--- src/rtl/alu_op_sequencer.sv ---
// alu_op_sequencer
//   Command stage in front of an 8-bit, 4-op ALU (add/sub/mul/div, 2*DW-bit result).
//   It accepts one command per cmd_valid/cmd_ready handshake and registers the
//   operands and select onto the ALU inputs. It then waits ALU_LAT edges,
//   captures alu_z, and presents it on a res_valid/res_ready port.
//   Divide-by-zero is caught at accept time. It answers with all-ones data and
//   res_err=1 without ever consuming the ALU result.
//
// Ports
//   clk, rst_n             clock (rising edge), asynchronous active-low reset
//   cmd_valid/cmd_ready    command handshake; cmd_ready is a decode of IDLE
//   cmd_sel, cmd_a, cmd_b  0=add 1=sub 2=mul 3=div, operands
//   alu_a, alu_b, alu_sel  registered operands/select driven to the ALU
//   alu_z                  ALU result
//   res_valid/res_ready    result handshake; res_valid is a decode of RESP
//   res_data, res_err      captured result, divide-by-zero flag
//   op_count               completed result handshakes (wrapping)
module alu_op_sequencer #(
  parameter int DW      = 8,
  parameter int ALU_LAT = 1
) (
  input  logic            clk,
  input  logic            rst_n,
  input  logic            cmd_valid,
  output logic            cmd_ready,
  input  logic [1:0]      cmd_sel,
  input  logic [DW-1:0]   cmd_a,
  input  logic [DW-1:0]   cmd_b,
  output logic [DW-1:0]   alu_a,
  output logic [DW-1:0]   alu_b,
  output logic [1:0]      alu_sel,
  input  logic [2*DW-1:0] alu_z,
  output logic            res_valid,
  input  logic            res_ready,
  output logic [2*DW-1:0] res_data,
  output logic            res_err,
  output logic [15:0]     op_count
);

  typedef enum logic [1:0] {
    ST_IDLE = 2'd0,
    ST_WAIT = 2'd1,
    ST_RESP = 2'd2
  } state_t;

  // The counter is loaded with ALU_LAT-1 on accept. WAIT then samples alu_z
  // on the edge where the counter is already zero, so the capture lands
  // exactly ALU_LAT edges after the accept edge.
  localparam logic [3:0] LAT_LOAD = 4'(ALU_LAT - 1);

  state_t            state_reg, state_next;
  logic [3:0]        lat_cnt_reg;
  logic [DW-1:0]     alu_a_reg, alu_b_reg;
  logic [1:0]        alu_sel_reg;
  logic [2*DW-1:0]   res_data_reg;
  logic              res_err_reg;
  logic [15:0]       op_count_reg;

  logic accept;
  logic div_zero;
  logic res_hs;
  logic lat_done;

  assign accept   = (state_reg == ST_IDLE) && cmd_valid;
  assign div_zero = (cmd_sel == 2'd3) && (cmd_b == '0);
  assign res_hs   = (state_reg == ST_RESP) && res_ready;
  assign lat_done = (lat_cnt_reg == 4'd0);

  // State register
  always_ff @(posedge clk or negedge rst_n) begin
    if (!rst_n) begin
      state_reg <= ST_IDLE;
    end else begin
      state_reg <= state_next;
    end
  end

  // Next-state logic
  always_comb begin
    state_next = state_reg;
    case (state_reg)
      ST_IDLE: begin
        if (cmd_valid) begin
          state_next = div_zero ? ST_RESP : ST_WAIT;
        end
      end
      ST_WAIT: begin
        if (lat_done) begin
          state_next = ST_RESP;
        end
      end
      ST_RESP: begin
        if (res_ready) begin
          state_next = ST_IDLE;
        end
      end
      default: state_next = ST_IDLE;
    endcase
  end

  // Datapath: operand capture, latency counter, result capture, op counter
  always_ff @(posedge clk or negedge rst_n) begin
    if (!rst_n) begin
      lat_cnt_reg  <= 4'd0;
      alu_a_reg    <= '0;
      alu_b_reg    <= '0;
      alu_sel_reg  <= 2'd0;
      res_data_reg <= '0;
      res_err_reg  <= 1'b0;
      op_count_reg <= 16'd0;
    end else begin
      if (accept) begin
        alu_a_reg   <= cmd_a;
        alu_b_reg   <= cmd_b;
        alu_sel_reg <= cmd_sel;
        if (div_zero) begin
          // The ALU output is never sampled for this command.
          res_data_reg <= '1;
          res_err_reg  <= 1'b1;
        end else begin
          lat_cnt_reg <= LAT_LOAD;
          res_err_reg <= 1'b0;
        end
      end

      if (state_reg == ST_WAIT) begin
        if (lat_done) begin
          res_data_reg <= alu_z;
        end else begin
          lat_cnt_reg <= lat_cnt_reg - 4'd1;
        end
      end

      if (res_hs) begin
        op_count_reg <= op_count_reg + 16'd1;
      end
    end
  end

  assign cmd_ready = (state_reg == ST_IDLE);
  assign res_valid = (state_reg == ST_RESP);
  assign alu_a     = alu_a_reg;
  assign alu_b     = alu_b_reg;
  assign alu_sel   = alu_sel_reg;
  assign res_data  = res_data_reg;
  assign res_err   = res_err_reg;
  assign op_count  = op_count_reg;

endmodule

--- config.mk ---
export PLATFORM = asap7
export DESIGN_NAME = alu_op_sequencer
export DESIGN_NICKNAME = d
export VERILOG_FILES = /design/src/rtl/alu_op_sequencer.sv
export SDC_FILE = /design/constraint.sdc
export NUM_CORES = 1
export LEC_CHECK = 0
export CORE_ASPECT_RATIO = 0.9
export CORE_UTILIZATION = 30
export CORNER = BC
export CTS_CLUSTER_SIZE = 28
export DETAILED_ROUTE_END_ITERATION = 16
export DONT_BUFFER_PORTS = 1
export SLEW_MARGIN = 0
export SYNTH_ARGS = -nofsm -noshare
export SYNTH_HDL_FRONTEND = slang
export SYNTH_SLANG_ARGS = --single-unit
--- constraint.sdc ---
# times in ps, capacitances in fF
create_clock -name clk -period 289 [get_ports clk]
set_input_delay 43.35 -clock clk [delete_from_list [all_inputs] [get_ports clk]]
set_output_delay 43.35 -clock clk [all_outputs]
set_load 1 [all_outputs]
==> metrics.sh, run 1 <==
SWITCHINGPOWER_mW=0.4180
MAXCAPVIOLCOUNT=0
SEQPWRFRAC_PCT=45.4
PINS_OVER_THEIR_SLEW_LIMIT=0
ASYNC_RESET_FF_SHARE_PCT=100.0
TRITONCTS='built'
INITIAL_CORE_UTIL_PCT=30.58
CRITICAL_PATH.MAX_FANOUT=19
DETAIL_ROUTE.VIAS_PER_CELL=5.760
FINAL_NET_COUNT=382
DP_HPWL_UM=550.6
OUTCOME='finished, final reports clean'
MAXIMUM_NUMBER_OF_PINS_ON_ONE_NET_BEFORE_GLOBAL_ROUTE_REPAIR=58
PATH_CLASS='flip-flop to flip-flop'
CORE.ROWCOUNT=40
FINAL-SEQ-AREA_UM2=21.61
P_CLK_SHARE_PCT=22.0
COUNT_OF_SYNTHESIS_STAGE_WARNINGS_FROM_YOSYS=1
SYNTH.TOP_CELLS.BY_COUNT='INVx1_ASAP7_75t_R (72), DFFASRHQNx1_ASAP7_75t_R (57), AND2x2_ASAP7_75t_R (21), AO21x1_ASAP7_75t_R (21), AOI22x1_ASAP7_75t_R (17)'
CP_CELL_SEQUENCE='AND2x2, NAND2x2, OA22x2, AOI22x1'
P_INT_mW=0.7656
NET_SWITCHING_SHARE_OF_THE_TOTAL_POWER_PCT=35.31
CORE_AREA_UM2=130.6
DIE_W_UM=14.16
ANTENNA_CELLS_INSERTED=0
FILLERS=650
DIE_AREA_UM2=183.4
WL_UM=742
DOMINANTREGCELLSYNTH='DFFASRHQNx1_ASAP7_75t_R'
IR_WORST_VDD_V=0.004875
FIRST_ITER_VIOLATIONS=65
SYN_INST=268
VIA_COUNT=2471
PORTBUFFERS=0
CLOCK-ROOT-BUFFER='BUFx4_ASAP7_75t_R'
PERIOD_MINUS_SLACK_PS=204.0
FINALCRITPERIODSHARE_PCT=70.58
CLOCK_TRANSITION_AT_THE_REGISTER_CLOCK_PINS_ON_THE_WORST_SETUP_AND_HOLD_PATHS_AFTER_CTS_PS=15
REMAINING_DRC_ERRORS=0
FINALSETUPVIOLCOUNT=0
GP_CONGESTION=0.5623
CTS.HTREE.LEVELS=3
GRT_UTIL_ALL_LAYERS_PCT=5.144
CPMAXSTAGEDELAYCELL='DFFASRHQNx1_ASAP7_75t_R'
IOPINCOUNT=91
YS_SEQ_ELEMENTS=57
DRIVE_ABOVE_1_SHARE_PCT=22.64
REPORT.FINAL.HOLD_VIOL_COUNT=0
FINAL_ANTENNA_NET_COUNT=0
SYNTH.YOSYS.SEQ_AREA_SHARE_PCT=54.09
NUMCTSBUFFERS=9
CRITICAL-PATH-MAX-STAGE-DELAY_PS=63
POWER-PER-CELL-AREA_mW_PER_MM2=25270
YOSYSUNIQUECELLTYPES=29
POWER.COMBINATIONAL.FRACTION_PCT=32.6
MULTI_INPUT_COMB_AREA_UM2=13.89
GRT_SETUP_UNREPAIRED='no'
RELATIVE_SLEW_SLACK_PCT=37.51
CHIPHEIGHT_UM=12.95
FMAX_GHz=4.903
CELL_AREA_SYNTH_UM2=39.95
GR-TOTAL-OVERFLOW=0
SYN_AVG_CELL_AREA_UM2=0.1491
POST_CTS_RESIZED=0
START_KIND='flip-flop'
CTS_NUM_SINKS=57
AREA_GROWTH_PCT=17.23
VIA_COUNT_OF_THE_FIRST_GLOBAL_ROUTING_PASS=2440
YOSYSMOSTFREQUENTCELL='INVx1_ASAP7_75t_R'
HOLD_PATH_CLASS='input pin to flip-flop'
TIMING.CRITICAL_PATH.TO_TYPE='flip-flop'
CTSLONGESTPATHBUFFERS=2
SYNTH_TOP_AREA_SHARE_PCT=54.09
WORST_PIN_SLEW_PS=200.0
TIMING.CRITICAL_PATH.ARRIVAL_PS=242
HOLDWS_PS=2.922
SYNTH_AREA_LEADER_CELL='DFFASRHQNx1_ASAP7_75t_R'
FIN_TNS_SETUP_PS=0
YOSYS-TOP-CELLS-AREA='DFFASRHQNx1_ASAP7_75t_R (54%), INVx1_ASAP7_75t_R (7.9%), AOI22x1_ASAP7_75t_R (6.2%)'
POWER.LEAKAGE_nW=20.73
FINAL_CORE_UTIL_PCT=35.85
DRTPASS1ITERATIONS=3
GRT_FIRST_PASS_WIRELENGTH_UM=1167
CLK-INSERTION-DELAY-LATE_PS=45
WORSTPATHREQUIRED_PS=327
MEAN_ROUTED_WIRELENGTH_PER_CELL_UM=1.730
FINAL.SETUP_SKEW_PS=2.613
==> worst max-delay path: cells and delay by family (launching register included) <==
kind	cells	cell delay (ps)
AOI/OAI and AO/OA	2	65
DFF	1	63
and+or+nand+nor	2	57
==> cells by family (layout without fill, tap and decap cells) <==
group,count (synthesis),count (layout),synth area share (%)
buf+inv,83,108,11.02
simple gates,68,68,16.09
flops,57,57,54.09
compound gates,45,45,12.99
xor+xnor,14,14,5.693
other cells,1,57,0.1095
==> final timing paths <==
check,start,endpoint,slack (ps),cells after the start
min,res_ready,state_reg[1],3,2
max,state_reg[1],res_data[12],85,4
max in group asynchronous,rst_n,op_count[11],213,1
max reg2reg,state_reg[1],res_data[12],85,4
min reg2reg,res_data[5],res_data[5],41,1
min in group asynchronous,rst_n,alu_a[4],28,1
==> stage by stage <==
stage,power (mW),instances,setup WS (ps),instance area [um^2]
5_1_grt,1.232,429,75.31,46.83
3_5_place_dp,0.9254,395,88.27,43.64
4_1_cts,1.196,429,84.05,46.83
6_report,1.184,429,85.04,46.83
2_1_floorplan,0.9061,324,109.3,42.40
3_3_place_gp,0.9219,395,90.25,43.64
==> power by group through the flow <==
| stage | Combinational [mW] | Sequential, mW | Clock, mW |
|---|---|---|---|
| after floorplan | 0.376 | 0.530 | 0 |
| after global placement | 0.379 | 0.543 | 0 |
| after detailed placement | 0.381 | 0.545 | 0 |
| after CTS | 0.392 | 0.538 | 0.265 |
| after global routing | 0.411 | 0.546 | 0.276 |
| final | 0.386 | 0.538 | 0.261 |
==> metal layers <==
layer	track usage (%)	up-vias	wire (um)
M3	9.459	144	332
M1	-	930	-
M4	2.413	75	78
M6	0	0	0
M2	10.56	1320	261
M5	3.244	2	70
M7	0	-	0
==> cells in the final DEF, fill, tap and decap left out <==
| master | n |
|---|---|
| XNOR2x2_ASAP7_75t_R | 12 |
| OA21x2_ASAP7_75t_R | 2 |
| OAI21x1_ASAP7_75t_R | 2 |
| BUFx2_ASAP7_75t_R | 19 |
| BUFx8_ASAP7_75t_R | 1 |
| OR4x1_ASAP7_75t_R | 9 |
| NAND2x2_ASAP7_75t_R | 1 |
| BUFx12_ASAP7_75t_R | 2 |
| AND4x1_ASAP7_75t_R | 2 |
| AOI211x1_ASAP7_75t_R | 1 |
| NOR3x1_ASAP7_75t_R | 2 |
| OR2x2_ASAP7_75t_R | 6 |
| XNOR2x1_ASAP7_75t_R | 2 |
| BUFx3_ASAP7_75t_R | 1 |
| OA22x2_ASAP7_75t_R | 1 |
| NOR2x1_ASAP7_75t_R | 5 |
| AND3x1_ASAP7_75t_R | 4 |
| AOI22x1_ASAP7_75t_R | 17 |
| DFFASRHQNx1_ASAP7_75t_R | 57 |
| INVx1_ASAP7_75t_R | 72 |
| OR5x1_ASAP7_75t_R | 3 |
| AND2x2_ASAP7_75t_R | 21 |
| TIEHIx1_ASAP7_75t_R | 57 |
| OR3x1_ASAP7_75t_R | 10 |
| BUFx4_ASAP7_75t_R | 9 |
| INVx3_ASAP7_75t_R | 2 |
| INVx4_ASAP7_75t_R | 2 |
| AND5x1_ASAP7_75t_R | 1 |
| NAND2x1_ASAP7_75t_R | 4 |
| AOI21x1_ASAP7_75t_R | 1 |
| AO21x1_ASAP7_75t_R | 21 |
==> area by class of cell <==
type	count	share of cell area, %
flip-flops and latches	57	46.14
multi-input cells	127	29.67
inverters	73	6.880
tie cells	57	5.324
well taps	80	4.981
clock buffers	13	3.487
repair buffers	19	2.989
clock inverters	3	0.5293
==> what timing repair did <==
action                                 4_1_cts  5_1_grt
hold buffers                                18        0
endpoints found under the hold margin       74        0
setup buffers                                0        0
No activity file was read; power rests on OpenSTA's default activity.
==> run 2: changes to the inputs <==
==> constraint.sdc (replaced) <==
# times in ps, capacitances in fF
create_clock -name clk -period 190 [get_ports clk]
set_input_delay 28.5 -clock clk [delete_from_list [all_inputs] [get_ports clk]]
set_output_delay 28.5 -clock clk [all_outputs]
set_load 1 [all_outputs]
==> metrics.sh, run 2 (synthesized netlist as in run 1, its figures left out) <==
LAYOUT_COMMON_CELLS='INVx1_ASAP7_75t_R (72), DFFASRHQNx1_ASAP7_75t_R (57), TIEHIx1_ASAP7_75t_R (57)'
HOLD_PATH_CLASS='input pin to flip-flop'
HOLDWS_PS=4.337
CLOCK-ROOT-BUFFER='BUFx4_ASAP7_75t_R'
DRIVE_ABOVE_1_SHARE_PCT=32.16
GRT_FIRST_PASS_WIRELENGTH_UM=1253
HOLDPATHSTAGES=4
DETAIL_ROUTE.VIAS_PER_CELL=5.665
CTSLONGESTPATHBUFFERS=2
CP_CELL_SEQUENCE='OR4x1, BUFx3, OR3x1, XNOR2x2'
VIA_COUNT_OF_THE_FIRST_GLOBAL_ROUTING_PASS=2603
START_KIND='flip-flop'
MEAN_ROUTED_WIRELENGTH_PER_CELL_UM=1.665
ANTENNA_CELLS_INSERTED=0
VIA_COUNT=2708
SETUP.REG_TO_REG.WORST_SLACK_PS=6
FILLERS=620
POWER.COMBINATIONAL.FRACTION_PCT=35.3
CRITICAL-PATH-MAX-STAGE-DELAY_PS=63
FINAL_ANTENNA_NET_COUNT=0
SWITCHINGPOWER_mW=0.6434
DIE_W_UM=14.16
WORST_PIN_SLEW_PS=192.4
WORST_HOLD_STARTPOINT='alu_z[8]'
P_INT_mW=1.289
FINALCRITPERIODSHARE_PCT=96.95
RR_ENDPOINT='op_count[8]'
TIMING.CRITICAL_PATH.ARRIVAL_PS=216
WL_M2_UM=280
PATH_CLASS='flip-flop to flip-flop'
LENGTH_OF_ROUTED_M4_WIRING_UM=82
CRITICAL_PATH.MAX_FANOUT=9
GRT_UTIL_ALL_LAYERS_PCT=5.476
FMAX_GHz=5.429
POSTLAYOUTCELLAREA_UM2=51.06
IOPINCOUNT=91
CORE_AREA_UM2=130.6
CTS_NUM_SINKS=57
GR-TOTAL-OVERFLOW=0
NUMCTSBUFFERS=9
PERIOD_MINUS_SLACK_PS=184.2
DP_HPWL_UM=569.1
FIN_TNS_SETUP_PS=0
PORTBUFFERS=0
AREA_GROWTH_PCT=27.81
CORE.ROWCOUNT=40
CRIT_START='state_reg[1]'
MAXIMUM_NUMBER_OF_PINS_ON_ONE_NET_BEFORE_GLOBAL_ROUTE_REPAIR=58
CLK-INSERTION-DELAY-LATE_PS=45
OUTCOME='finished, final reports clean'
P_CLK_SHARE_PCT=23.2
TRITONCTS='built'
WORST_HOLD_PATH.ENDPOINT='res_data[8]'
POST_CTS.REPAIR.SETUP_BUFFERS=0
WL_M3_UM=367
TIMING.CRITICAL_PATH.TO_TYPE='flip-flop'
DETAILED_PLACE.AREA_UM2=44.98
NET_SWITCHING_SHARE_OF_THE_TOTAL_POWER_PCT=33.30
TOTALPOWERFINAL_mW=1.932
FINAL_CORE_UTIL_PCT=39.08
REMAINING_DRC_ERRORS=0
WORSTPATHREQUIRED_PS=222
CTS.HTREE.LEVELS=3
GRT_SETUP_UNREPAIRED='no'
WL_UM=796
CLOCK_TRANSITION_AT_THE_REGISTER_CLOCK_PINS_ON_THE_WORST_SETUP_AND_HOLD_PATHS_AFTER_CTS_PS=14
CHIPHEIGHT_UM=12.95
REPORT.FINAL.HOLD_VIOL_COUNT=0
RELATIVE_SLEW_SLACK_PCT=39.87
GP_CONGESTION=0.5402
R2R-START='state_reg[1]'
FINAL_NET_COUNT=432
DRTPASS1ITERATIONS=2
FINALSETUPVIOLCOUNT=0
PINS_OVER_THEIR_SLEW_LIMIT=0
POWER-PER-CELL-AREA_mW_PER_MM2=37840
POWER.LEAKAGE_nW=24.21
INITIAL_CORE_UTIL_PCT=30.58
CPMAXSTAGEDELAYCELL='DFFASRHQNx1_ASAP7_75t_R'
FIRST_ITER_VIOLATIONS=68
IR_WORST_VDD_V=0.007307
MAXCAPVIOLCOUNT=0
FINAL.SETUP_SKEW_PS=2.256
DIE_AREA_UM2=183.4
SEQPWRFRAC_PCT=41.5
TIMING.REG2REG.WORST_PATH_DEPTH=4
MOSTFREQUENTLAYOUTCELL='INVx1_ASAP7_75t_R'
## run 2: changes by cell type in the layout (fill, tap and decap cells not counted), sizes merged
cell	previous run	this run
INV	76	73
BUF	32	84
## run 2: critical path, delay by kind of cell, from the launching register on
family	cells	cell delay, ps
flip-flops	1	63
buffers and inverters	1	22
XOR/XNOR	1	21
AND/OR/NAND/NOR	2	64
## run 2: per-layer routing
| metal | global-route usage [%] | part of all wire, % | vias up |
|---|---|---|---|
| M4 | 2.281 | 10 | 77 |
| M6 | 0 | 0 | 0 |
| M1 | - | - | 1029 |
| M3 | 10.58 | 46 | 155 |
| M7 | 0 | 0 | - |
| M5 | 3.129 | 8.2 | 0 |
| M2 | 11.18 | 35 | 1447 |
## run 2: timing repair
item	in CTS	in global routing
hold buffers	53	1
resized for setup	0	0
hold endpoints to repair	92	1
## run 2: how the worst max path moves through the flow
stage	slack [ps]	endpoint	cells past startpoint
floorplan	13	op_count[14]	4
global placement	10	op_count[8]	4
detailed placement	9	op_count[7]	4
CTS	6	op_count[7]	4
global route	3	op_count[7]	4
finish	6	op_count[8]	4
## run 2: area by class of cell
cell class                      count  area, um^2  area share [%]
Tap cell                           80       2.333           4.569
Multi-Input combinational cell    127       13.89           27.21
Clock buffer                       15       2.143           4.198
Tie cell                           57       2.493           4.883
Inverter                           73       3.222           6.311
Sequential cell                    57       21.61           42.32
Timing Repair Buffer               69       5.365           10.51
## run 2: power groups by stage
stage | sequential (mW) | combinational, mW | clock [mW]
after floorplan | 0.806 | 0.572 | 0
after global placement | 0.810 | 0.648 | 0
after detailed placement | 0.811 | 0.652 | 0
after CTS | 0.802 | 0.691 | 0.459
after global routing | 0.813 | 0.723 | 0.473
final | 0.803 | 0.682 | 0.448
## run 2: metrics by stage
| stage | cells | setup WS, ps |
|---|---|---|
| 2_1_floorplan | 324 | 12.66 |
| 3_3_place_gp | 409 | 10.17 |
| 3_5_place_dp | 409 | 9.094 |
| 4_1_cts | 477 | 6.358 |
| 5_1_grt | 478 | 2.534 |
| 6_report | 478 | 5.799 |
==> run 3: changes to the inputs <==
--- a/config.mk
+++ b/config.mk
@@ -8,6 +8,7 @@
 export CORE_ASPECT_RATIO = 0.9
 export CORE_UTILIZATION = 30
 export CORNER = BC
+export CTS_BUF_LIST = BUFx4_ASAP7_75t_R BUFx8_ASAP7_75t_R BUFx16f_ASAP7_75t_R
 export CTS_CLUSTER_SIZE = 28
 export DETAILED_ROUTE_END_ITERATION = 16
 export DONT_BUFFER_PORTS = 1
==> metrics.sh, run 3 (synthesized netlist as in run 1, its figures left out) <==
RR_ENDPOINT='op_count[8]'
CTSLONGESTPATHBUFFERS=2
HOLD_PATH_CLASS='input pin to flip-flop'
POST_CTS.REPAIR.SETUP_BUFFERS=0
WORSTPATHREQUIRED_PS=221
INITIAL_CORE_UTIL_PCT=30.58
POWER.LEAKAGE_nW=23.63
POST_CTS_RESIZED=0
FINAL.SETUP_SKEW_PS=2.223
ANTENNA_CELLS_INSERTED=0
MAXCAPVIOLCOUNT=0
WL_UM=794
FINAL_ANTENNA_NET_COUNT=0
M2_USAGE_PCT=11.10
CRITICAL_PATH.MAX_FANOUT=9
TIMING.CRITICAL_PATH.TO_TYPE='flip-flop'
VIA_COUNT_OF_THE_FIRST_GLOBAL_ROUTING_PASS=2604
IR_WORST_VDD_V=0.007126
FINAL-SEQ-AREA_UM2=21.61
FIN_TNS_SETUP_PS=0
HOLDBUFCOUNTCTS=53
R2R-START='state_reg[1]'
GRTUSAGEM4_PCT=2.281
GRT_UTIL_ALL_LAYERS_PCT=5.441
MAXIMUM_NUMBER_OF_PINS_ON_ONE_NET_BEFORE_GLOBAL_ROUTE_REPAIR=58
WORST_HOLD_PATH.ENDPOINT='res_data[8]'
WL_M2_UM=281
RELATIVE_SLEW_SLACK_PCT=39.50
DIE_AREA_UM2=183.4
PRE_CTS_WS_PS=9.094
TIMING.REG2REG.WORST_PATH_DEPTH=4
P_INT_mW=1.188
LAYOUT_COMMON_CELLS='INVx1_ASAP7_75t_R (72), DFFASRHQNx1_ASAP7_75t_R (57), TIEHIx1_ASAP7_75t_R (57)'
CHIPHEIGHT_UM=12.95
OUTCOME='finished, final reports clean'
DRTPASS1ITERATIONS=2
CRITICAL_PATH_BUF_INV_COUNT=1
MEAN_ROUTED_WIRELENGTH_PER_CELL_UM=1.661
START_KIND='flip-flop'
PORTBUFFERS=0
WORST_PIN_SLEW_PS=193.6
CPMAXSTAGEDELAYCELL='DFFASRHQNx1_ASAP7_75t_R'
GRT-BUSIEST-LAYER='M2'
FILLERS=621
POWER-PER-CELL-AREA_mW_PER_MM2=36230
CTS.HTREE.LEVELS=3
PATH_CLASS='flip-flop to flip-flop'
REMAINING_DRC_ERRORS=0
LENGTH_OF_ROUTED_M4_WIRING_UM=81
FINAL_CRITICAL_PATH_SETUP_SLACK_PS=5.800
GRT_SETUP_UNREPAIRED='no'
DP_HPWL_UM=569.1
NUMCTSBUFFERS=9
CPLARGESTDELAYFAMILY='simple AND/OR/NAND/NOR gates'
WORST_HOLD_STARTPOINT='alu_z[8]'
POWER.COMBINATIONAL.FRACTION_PCT=37.2
FIRST_ITER_VIOLATIONS=66
FMAX_GHz=5.429
AREA_GROWTH_PCT=26.50
PERIOD_MINUS_SLACK_PS=184.2
CLOCK-ROOT-BUFFER='BUFx4_ASAP7_75t_R'
CORE_AREA_UM2=130.6
GR-USAGE-M3_PCT=10.60
GP_CONGESTION=0.5402
PINS_OVER_THEIR_SLEW_LIMIT=0
DRIVE_ABOVE_1_SHARE_PCT=32.16
P_CLK_SHARE_PCT=18.9
SWITCHINGPOWER_mW=0.6427
TRITONCTS='built'
FINAL_CORE_UTIL_PCT=38.68
IOPINCOUNT=91
REPORT.FINAL.HOLD_VIOL_COUNT=0
CLK-INSERTION-DELAY-LATE_PS=45
GR-TOTAL-OVERFLOW=0
VIA_COUNT=2714
CLOCK_TRANSITION_AT_THE_REGISTER_CLOCK_PINS_ON_THE_WORST_SETUP_AND_HOLD_PATHS_AFTER_CTS_PS=14
CRITICAL-PATH-MAX-STAGE-DELAY_PS=63
FINALCRITPERIODSHARE_PCT=96.95
TIMING.CRITICAL_PATH.ARRIVAL_PS=216
SEQPWRFRAC_PCT=43.8
FINAL_NET_COUNT=432
CP_CELL_SEQUENCE='OR4x1, BUFx3, OR3x1, XNOR2x2'
DETAIL_ROUTE.VIAS_PER_CELL=5.678
TOTALPOWERFINAL_mW=1.831
CRIT_START='state_reg[1]'
NET_SWITCHING_SHARE_OF_THE_TOTAL_POWER_PCT=35.10
GRT_FIRST_PASS_WIRELENGTH_UM=1249
CORE.ROWCOUNT=40
SETUP.REG_TO_REG.WORST_SLACK_PS=6
MOSTFREQUENTLAYOUTCELL='INVx1_ASAP7_75t_R'
MULTI_INPUT_COMB_AREA_UM2=13.89
CTS_NUM_SINKS=57
FINALSETUPVIOLCOUNT=0
HOLDPATHSTAGES=4
DIE_W_UM=14.16
WL_M3_UM=367
run 3: cell count changes in the layout (fill, tap and decap cells not counted):
cell / change
BUFx12_ASAP7_75t_R: -3
INVx2_ASAP7_75t_R: +3
run 3: worst min-delay path: stages:
cell and delay, ps:
BUFx2_ASAP7_75t_R 10, INVx1_ASAP7_75t_R 5, BUFx2_ASAP7_75t_R 12, AOI22x1_ASAP7_75t_R 6
run 3: cell type report:
| type | instances | share of cell area, % |
|---|---|---|
| flip-flops and latches | 57 | 42.76 |
| multi-input cells | 127 | 27.50 |
| repair buffers | 69 | 10.62 |
| inverters | 73 | 6.376 |
| tie cells | 57 | 4.934 |
| well taps | 80 | 4.616 |
| clock buffers | 12 | 2.856 |
| clock inverters | 3 | 0.3462 |
run 3: power by group through the flow:
| stage | clock network, mW | registers, mW | logic (mW) |
|---|---|---|---|
| 3_5_place_dp | 0 | 0.811 | 0.652 |
| 6_report | 0.346 | 0.803 | 0.682 |
| 2_1_floorplan | 0 | 0.806 | 0.572 |
| 3_3_place_gp | 0 | 0.810 | 0.648 |
| 4_1_cts | 0.357 | 0.802 | 0.691 |
| 5_1_grt | 0.370 | 0.813 | 0.723 |
run 3: through the flow:
| step | hold WS (ps) | instances | instance area, um^2 |
|---|---|---|---|
| finish | 4.648 | 478 | 50.53 |
| global route | 2.349 | 478 | 50.53 |
| CTS | 0.2540 | 477 | 50.46 |
| detailed placement | 12.68 | 409 | 44.98 |
| global placement | 12.83 | 409 | 44.98 |
| floorplan | 11.60 | 324 | 42.40 |
run 3: layer usage:
metal	share of wire (%)	up-vias
M6	0	0
M2	35	1455
M5	8.1	0
M7	0	-
M1	-	1029
M3	46	155
M4	10	75
run 3: worst max path at each step:
stage	to	slack [ps]	cells after the start
floorplan	op_count[14]	13	4
global placement	op_count[8]	10	4
detailed placement	op_count[7]	9	4
CTS	op_count[7]	6	4
global route	op_count[7]	3	4
finish	op_count[8]	6	4
